$ cat config.mk
export PLATFORM = ihp-sg13g2
export DESIGN_NAME = demux_1to4_stream
export DESIGN_NICKNAME = d
export VERILOG_FILES = /design/src/rtl/demux_1to4_stream.sv
export SDC_FILE = /design/constraint.sdc
export NUM_CORES = 1
export LEC_CHECK = 0
export ABC_AREA = 1
export BUFFER_PORTS_ARGS = -buffer_cell sg13g2_buf_2
export CAP_MARGIN = 0
export CELL_PAD_IN_SITES_DETAIL_PLACEMENT = 1
export CELL_PAD_IN_SITES_GLOBAL_PLACEMENT = 1
export CORE_MARGIN = 18
export CORE_UTILIZATION = 38
export DETAILED_ROUTE_END_ITERATION = 6
export PLACE_DENSITY_LB_ADDON = 0.15
export SLEW_MARGIN = 20
export SYNTH_ARGS = -nofsm -noshare
export SYNTH_HDL_FRONTEND = slang
export SYNTH_SLANG_ARGS = --single-unit
$ cat constraint.sdc
create_clock -name clk -period 1 [get_ports clk]
set_input_delay 0.05 -clock clk [delete_from_list [all_inputs] [get_ports clk]]
set_output_delay 0.05 -clock clk [all_outputs]
set_load 0.01 [all_outputs]
$ cat src/rtl/demux_1to4_stream.sv
// One-input, four-lane stream demultiplexer with a single holding register per lane.
// Each lane keeps its own count of completed output transfers.
module demux_1to4_stream #(
    parameter int WIDTH = 8
) (
    input  logic               clk,
    input  logic               rst,
    input  logic [WIDTH-1:0]   in_data,
    input  logic [1:0]         in_sel,
    input  logic               in_valid,
    output logic               in_ready,
    output logic [4*WIDTH-1:0] out_data,
    output logic [3:0]         out_valid,
    input  logic [3:0]         out_ready,
    output logic [31:0]        out_count
);

    function automatic logic [7:0] wrap_inc(input logic [7:0] c);
        return c + 8'd1;
    endfunction

    logic [WIDTH-1:0] data_p1 [4];
    logic [3:0]       vld_p1;
    logic [7:0]       cnt_p1  [4];
    logic [3:0]       load;
    logic [3:0]       out_xfer;

    // A lane can accept when it is empty or its word leaves in the same cycle.
    assign in_ready = ~vld_p1[in_sel] | out_ready[in_sel];
    assign out_xfer = vld_p1 & out_ready;

    for (genvar g = 0; g < 4; g++) begin : g_lane
        assign load[g] = in_valid & in_ready & (in_sel == 2'(g));
        assign out_data[g*WIDTH +: WIDTH] = data_p1[g];
        assign out_count[g*8 +: 8]        = cnt_p1[g];
    end

    assign out_valid = vld_p1;

    // ---- stage p1: lane holding registers and transfer counters ----
    always_ff @(posedge clk) begin
        if (rst) begin
            vld_p1 <= 4'b0000;
            for (int i = 0; i < 4; i++) begin
                data_p1[i] <= '0;
                cnt_p1[i]  <= 8'd0;
            end
        end else begin
            for (int i = 0; i < 4; i++) begin
                if (load[i]) begin
                    data_p1[i] <= in_data;
                    vld_p1[i]  <= 1'b1;
                end else if (out_xfer[i]) begin
                    vld_p1[i]  <= 1'b0;
                end
                if (out_xfer[i]) begin
                    cnt_p1[i] <= wrap_inc(cnt_p1[i]);
                end
            end
        end
    end

endmodule

==> out/summary.log, run 1 <==
INFO  detailed_routing drt.antenna.violating_nets=0
INFO  worst_setup_path cp_cell_sequence=nand3_1 -> nor2_2 -> nand4_1 -> buf_1 -> buf_2 -> nor2b_1 -> nor3_2
INFO  layout         diodes=0
INFO  floorplanning  die-width=160µm
INFO  clock_tree     tritoncts=done
INFO  worst_setup_path critPathRequiredTime=1200ps
INFO  clock_tree     cts-htree-levels=4
INFO  synthesis      synthesized_instance_count=366
INFO  worst_setup_path cp_slowest_stage_delay=190ps
INFO  sta            rsz0062_at_grt=true
INFO  clock_tree     clock_latency_at_the_later_pin_of_the_worst_skew_pair=330ps
INFO  sta            relative_max_transition_margin=92.5%
INFO  worst_setup_path crit_arrival=1270ps
INFO  clock_tree     cts.root.buffer_cell=buf_4
INFO  worst_setup_path cp_num_buf_inv=2
INFO  detailed_routing total_routed_length=14.1mm
INFO  pwr            vdd.ir_drop.worst=12.3mV
INFO  pwr            internal_power=5180µW
INFO  layout         instances_no_fill=625
INFO  global_routing global_route_wire_length_before_repair=21.7mm
INFO  pwr            switching_share=16.7%
INFO  clock_tree     numClockSinks=68
INFO  detailed_routing post_drt_wl_per_cell=22.6µm
INFO  place          dp_hpwl=10.8mm
INFO  global_routing global_route.overflow_total=0
INFO  floorplanning  dieHeight=160µm
INFO  sta            final-hold-violation-count=0
INFO  floorplanning  initial_core_utilization=39.1%
INFO  sta            final_critical_path_setup_slack=-67.0ps
INFO  worst_setup_path cp_launch_type=flop
INFO  sta            slew_at_the_pin_closest_to_its_max_slew_limit=189ps
INFO  layout         nNetsFinal=632
INFO  sta            final_period_minus_worst_setup_slack=1070ps
INFO  synthesis      netlist-cell-type-count=21
INFO  synthesis      syn-mean-instance-area=16.0µm²
INFO  detailed_routing route.metal3.wl=5.78mm
INFO  floorplanning  io-pin-count=86
INFO  floorplanning  std_cell_rows=32
INFO  min_path       min_path_type=input pin to flop
INFO  synthesis      netlist_area=5860µm²
INFO  place          io_buffer_count=85
INFO  place          globalplace.congestion=0.549
INFO  clock_tree     numCtsBuffers=17
INFO  clock_tree     cts-root-to-sink-buffers=2
INFO  run_status     run_status=finished with violations
INFO  pwr            cell_area_power_density=724nW/µm²
INFO  worst_setup_path worst_path_max_delay_cell=dfrbpq_2
INFO  synthesis      postSynthRegisterBits=68
INFO  synthesis      yosysWarnings=1
INFO  clock_tree     cts.reportedPaths.clkPinSlew=30ps
INFO  detailed_routing detail_route.drc_violations=0
INFO  global_routing grt.total_usage=7.50%
INFO  detailed_routing via_per_inst=5.10
INFO  sta            setup_violation_total_in_the_final_timing_report=4
INFO  worst_setup_path timing.critical_path.to_type=flop
INFO  flow_run       max-cap-violations=0
INFO  detailed_routing drtPass1Iterations=4
INFO  sta            clock_skew=2.41ps
INFO  detailed_routing wl_on_metal2=8.13mm
INFO  layout         drive_above_1_share=27.8%
INFO  detailed_routing detailedRoute.firstIterationViolations=140
INFO  floorplanning  taps=0
INFO  floorplanning  die_area=25700µm²
INFO  run_status     violations=max-fanout violations, negative setup slack
INFO  layout         area_growth=46.5%
INFO  detailed_routing via_count=3190
INFO  floorplanning  coreArea=15000µm²
INFO  global_routing grt_antenna_before_repair=0
INFO  pwr            leakage=0.382µW
INFO  layout         final_instance_area=8590µm²
INFO  synthesis      synthFlopType=dfrbpq_1
INFO  pwr            switch_pwr=1040µW
INFO  sta            fanout_violations=1
INFO  worst_setup_path critical_path.max_fanout=3
INFO  detailed_routing wl_metal4=206µm
INFO  place          dpl.cell_count=567
INFO  layout         n_fill_cell=1069
INFO  global_routing vias_in_the_first_global_route=3275
INFO  sta            post-route-period-util=107%
INFO  place          placement.cell_area=7560µm²
INFO  synthesis      synth_sequential_area_ratio=56.8%
INFO  pwr            power.clock.fraction=32.6%
INFO  global_routing maximum_number_of_pins_on_one_net_before_global_route_repair=17
INFO  worst_setup_path timing.critical_path.max_delay_family=simple AND/OR/NAND/NOR gates
INFO  worst_setup_path critPathKind=flop to flop
INFO  pwr            power_frac_comb=6.9%
INFO  sta            drv_slew=0
INFO  pwr            seqPwrFrac=60.5%
INFO  sta            achievable-frequency=937MHz
-- power groups by stage --
| stage | combinational, µW | sequential [µW] | clock [µW] |
|---|---|---|---|
| final | 428 | 3770 | 2030 |
| after global routing | 473 | 3770 | 2210 |
| after CTS | 391 | 3760 | 2080 |
| after detailed placement | 346 | 3800 | 0 |
| after global placement | 338 | 3800 | 0 |
| after floorplan | 159 | 3810 | 0 |
-- synthesized netlist by cell type, types with 6 or more instances --
master,instances,area share (%)
nor2b_1,9,1.4
nand4_1,35,6.5
dfrbpq_1,68,57
nand3_1,48,7.4
nand2b_1,6,0.93
buf_1,10,1.2
nor2_1,25,3.1
nor3_1,13,2.0
a21oi_1,14,2.2
nand2_1,70,8.7
o21ai_1,16,2.5
inv_1,33,3.1
-- state kept, by name, indices dropped and copies added, names as in the netlist --
signal	cells
out_valid	4
cnt_p1	32
data_p1	32
-- per-stage QoR --
step | hold WS [ps] | setup TNS, ps | power (µW) | setup WS, ps | util (%)
after global placement | 250 | -194 | 4140 | -36.8 | 50.4
after CTS | 29.6 | -89.3 | 6240 | -22.2 | 55.5
after floorplan | 153 | 0 | 3970 | 32.8 | -
final | 30.1 | -140 | 6220 | -67.0 | 57.4
after detailed placement | 258 | -1330 | 4150 | -91.6 | 50.4
after global routing | 43.5 | -2120 | 6450 | -144 | 57.4
-- path summary, 6_finish.rpt --
kind                                             startpoint                          end  slack [ps]  cells after the start
worst max-delay path             cnt_p1[2][2]$_SDFFCE_PN0P_   cnt_p1[2][6]$_SDFFCE_PN0P_         -70                      7
worst min-delay path                           out_ready[1]   cnt_p1[1][4]$_SDFFCE_PN0P_          30                      5
worst min register to register  data_p1[1][6]$_SDFFCE_PN0P_  data_p1[1][6]$_SDFFCE_PN0P_         300                      2
worst max register to register   cnt_p1[2][2]$_SDFFCE_PN0P_   cnt_p1[2][6]$_SDFFCE_PN0P_         -70                      7
-- routing by layer --
layer	up-vias	GRT usage, %	share of wire (%)
Metal5	-	0	0
Metal1	1733	-	-
Metal4	0	0	1.5
Metal2	1409	20.0	58
Metal3	48	11.1	41
-- layout by cell type (no fill, tap or decap), types with 10 or more instances in the layout --
master         instances
nand4_1               35
buf_1                 55
nand2_1               60
nand2_2               13
inv_1                 41
nor3_1                10
nor2_1                18
dlygate4sd3_1         13
buf_2                100
buf_8                 25
tiehi                 68
dfrbpq_1              60
o21ai_1               16
nand3_1               48
a21oi_1               11
-- kinds of logic after synthesis --
logic type | after synthesis | share of synthesized area [%]
and+or+nand+nor | 215 | 31.8
DFF | 68 | 56.8
buffers and inverters | 50 | 6.13
AOI/OAI and AO/OA | 31 | 4.89
xor gates and xnor gates | 1 | 0.248
other | 1 | 0.124
-- area by class of cell --
cell class | instances | area, µm² | share of cell area, %
clock buffer | 17 | 392 | 4.56
timing repair buffer | 180 | 1840 | 21.4
multi-input combinational | 247 | 2270 | 26.5
clock inverter | 12 | 65.3 | 0.760
sequential | 68 | 3350 | 38.9
inverter | 33 | 187 | 2.17
tie | 68 | 494 | 5.74
-- repair_timing --
item,in CTS,in global routing
setup buffers,4,13
pin swaps,3,21
resized for setup,8,46
setup endpoints to repair,15,52
hold buffers,13,0
endpoints found under the hold margin,38,0
-- worst reg2reg max path: cells and delay by family, from the launching register on --
kind / cells / stage delay, ps
flip-flops: 1 / 190
buffers and inverters: 2 / 200
AND/OR/NAND/NOR: 5 / 540
Power figures use the tool's default switching activity.
==> run 2: changes to the inputs <==
- RECOVER_POWER: default -> 50
==> out/summary.log, run 2 (synthesized netlist as in run 1, its figures left out) <==
INFO  clock_tree     clock_latency_at_the_later_pin_of_the_worst_skew_pair=330ps
INFO  pwr            leakage=0.382µW
INFO  min_path       holdPathStages=5
INFO  detailed_routing drt.antenna.violating_nets=0
INFO  clock_tree     numCtsBuffers=17
INFO  sta            fanout_violations=1
INFO  worst_setup_path critical_path.max_fanout=3
INFO  floorplanning  taps=0
INFO  min_path       hp-start=out_ready[1]
INFO  worst_setup_path cp_cell_sequence=nand3_1 -> nor2_2 -> nand4_1 -> buf_1 -> buf_2 -> nor2b_1 -> nor3_2
INFO  sta            rsz0062_at_grt=true
INFO  floorplanning  std_cell_rows=32
INFO  pwr            cell_area_power_density=730nW/µm²
INFO  worst_setup_path worst_path_max_delay_cell=nand4_1
INFO  global_routing vias_in_the_first_global_route=3275
INFO  detailed_routing drtPass1Iterations=4
INFO  clock_tree     cts-root-to-sink-buffers=2
INFO  worst_setup_path critical_path_depth=7
INFO  pwr            vdd.ir_drop.worst=8.31mV
INFO  global_routing grt.total_usage=7.50%
INFO  layout         diodes=0
INFO  global_routing grt_antenna_before_repair=0
INFO  sta            slew_at_the_pin_closest_to_its_max_slew_limit=188ps
INFO  worst_setup_path r2r_end=cnt_p1[2][6]$_SDFFCE_PN0P_
INFO  sta            final_period_minus_worst_setup_slack=1070ps
INFO  sta            relative_max_transition_margin=92.5%
INFO  sta            post-route-period-util=107%
INFO  place          dp_hpwl=10.8mm
INFO  layout         final_instance_area=8510µm²
INFO  min_path       min_path_type=input pin to flop
INFO  worst_setup_path worst-r2r-cell-count=7
INFO  place          placement.cell_area=7560µm²
INFO  worst_setup_path crit_arrival=1280ps
INFO  layout         area_growth=45.1%
INFO  worst_setup_path timing.critical_path.max_delay_family=simple AND/OR/NAND/NOR gates
INFO  flow_run       max-cap-violations=0
INFO  global_routing global_route.usage.metal2=20.0%
INFO  worst_setup_path r2r_setup_slack=-70ps
INFO  clock_tree     cts.reportedPaths.clkPinSlew=30ps
INFO  clock_tree     cts-htree-levels=4
INFO  floorplanning  dieHeight=160µm
INFO  global_routing grt_most_used_layer=Metal2
INFO  clock_tree     numClockSinks=68
INFO  worst_setup_path timing.critical_path.to_type=flop
INFO  global_routing maximum_number_of_pins_on_one_net_before_global_route_repair=17
INFO  worst_setup_path cp_launch_type=flop
INFO  detailed_routing detail_route.drc_violations=0
INFO  floorplanning  initial_core_utilization=39.1%
INFO  floorplanning  coreArea=15000µm²
INFO  sta            setup_violation_total_in_the_final_timing_report=6
INFO  worst_setup_path critPathRequiredTime=1200ps
INFO  clock_tree     tritoncts=done
INFO  floorplanning  die_area=25700µm²
INFO  sta            drv_slew=0
INFO  sta            final-hold-violation-count=0
INFO  place          dp_slack=-91.6ps
INFO  run_status     run_status=finished with violations
INFO  place          globalplace.congestion=0.549
INFO  worst_setup_path r2r_start=cnt_p1[2][2]$_SDFFCE_PN0P_
INFO  detailed_routing total_routed_length=14.1mm
INFO  clock_tree     cts.root.buffer_cell=buf_4
INFO  global_routing grt.metal3_usage=11.1%
INFO  layout         drive_above_1_share=20.6%
INFO  layout         nNetsFinal=632
INFO  detailed_routing detailedRoute.firstIterationViolations=125
INFO  floorplanning  io-pin-count=86
INFO  worst_setup_path critical_path.startpoint=cnt_p1[2][2]$_SDFFCE_PN0P_
INFO  layout         commonest_non_fill_non_tap_cell_in_the_layout=buf_1
INFO  worst_setup_path critPathKind=flop to flop
INFO  run_status     violations=max-fanout violations, negative setup slack
INFO  layout         mostFrequentLayoutCells=buf_1, tiehi, nand2_1, dfrbpq_1, buf_2
INFO  worst_setup_path cp_num_buf_inv=2
INFO  sta            achievable-frequency=932MHz
INFO  worst_setup_path cp_slowest_stage_delay=200ps
INFO  sta            clock_skew=3.84ps
INFO  place          io_buffer_count=85
INFO  min_path       hold-path-endpoint=cnt_p1[1][4]$_SDFFCE_PN0P_
INFO  detailed_routing via_count=3191
INFO  detailed_routing post_drt_wl_per_cell=22.6µm
INFO  global_routing metal4_usage=0%
INFO  detailed_routing via_per_inst=5.11
INFO  sta            final_critical_path_setup_slack=-72.5ps
INFO  global_routing global_route.overflow_total=0
INFO  layout         n_fill_cell=1076
INFO  global_routing global_route_wire_length_before_repair=21.7mm
INFO  sta            finalHoldWorstSlack=29.1ps
INFO  floorplanning  die-width=160µm
INFO  pwr            fin_total_pwr=6220µW
## run 2: worst max path at each step
stage                                  endpoint
floorplan            cnt_p1[1][7]$_SDFFCE_PN0P_
global placement    data_p1[1][2]$_SDFFCE_PN0P_
detailed placement  data_p1[1][2]$_SDFFCE_PN0P_
CTS                 data_p1[3][0]$_SDFFCE_PN0P_
global route         cnt_p1[2][6]$_SDFFCE_PN0P_
finish               cnt_p1[2][6]$_SDFFCE_PN0P_
## run 2: stage by stage
stage	utilization [%]	TNS (ps)	instances
floorplan	-	0	433
global placement	50.4	-194	567
detailed placement	50.4	-1330	567
CTS	55.5	-89.3	613
global route	56.8	-2100	625
finish	56.8	-160	625
## run 2: cell type report
| class | instances | area (µm²) | area share (%) |
|---|---|---|---|
| tie | 68 | 494 | 5.80 |
| sequential | 68 | 3350 | 39.3 |
| clock buffer | 17 | 392 | 4.60 |
| timing repair buffer | 180 | 1750 | 20.6 |
| inverter | 33 | 187 | 2.20 |
| clock inverter | 12 | 65.3 | 0.767 |
| multi-input combinational | 247 | 2270 | 26.7 |
## run 2: worst reg2reg max path: cells and delay by family (launching register included)
kind | cells | stage delay (ps)
buffers and inverters | 2 | 210
flip-flops | 1 | 190
AND/OR/NAND/NOR | 5 | 560
## run 2: report_power, final
part           internal (µW)  total (µW)  switching (µW)
logic                    187         420             233
clock network           1240        2030             792
registers               3750        3770            17.5
total                   5170        6220            1040
## run 2: per-layer routing
layer,routed length (µm),up-vias
Metal1,-,1731
Metal2,8090,1408
Metal3,5800,52
Metal4,225,0
Metal5,0,-
## run 2: what timing repair did
| action | CTS | global route |
|---|---|---|
| cloned | 0 | 0 |
| setup buffers | 4 | 13 |
| pin swaps | 3 | 21 |
| hold buffers | 13 | 0 |
| setup endpoints to repair | 15 | 52 |
| endpoints found under the hold margin | 38 | 0 |
| gates resized for setup | 8 | 46 |
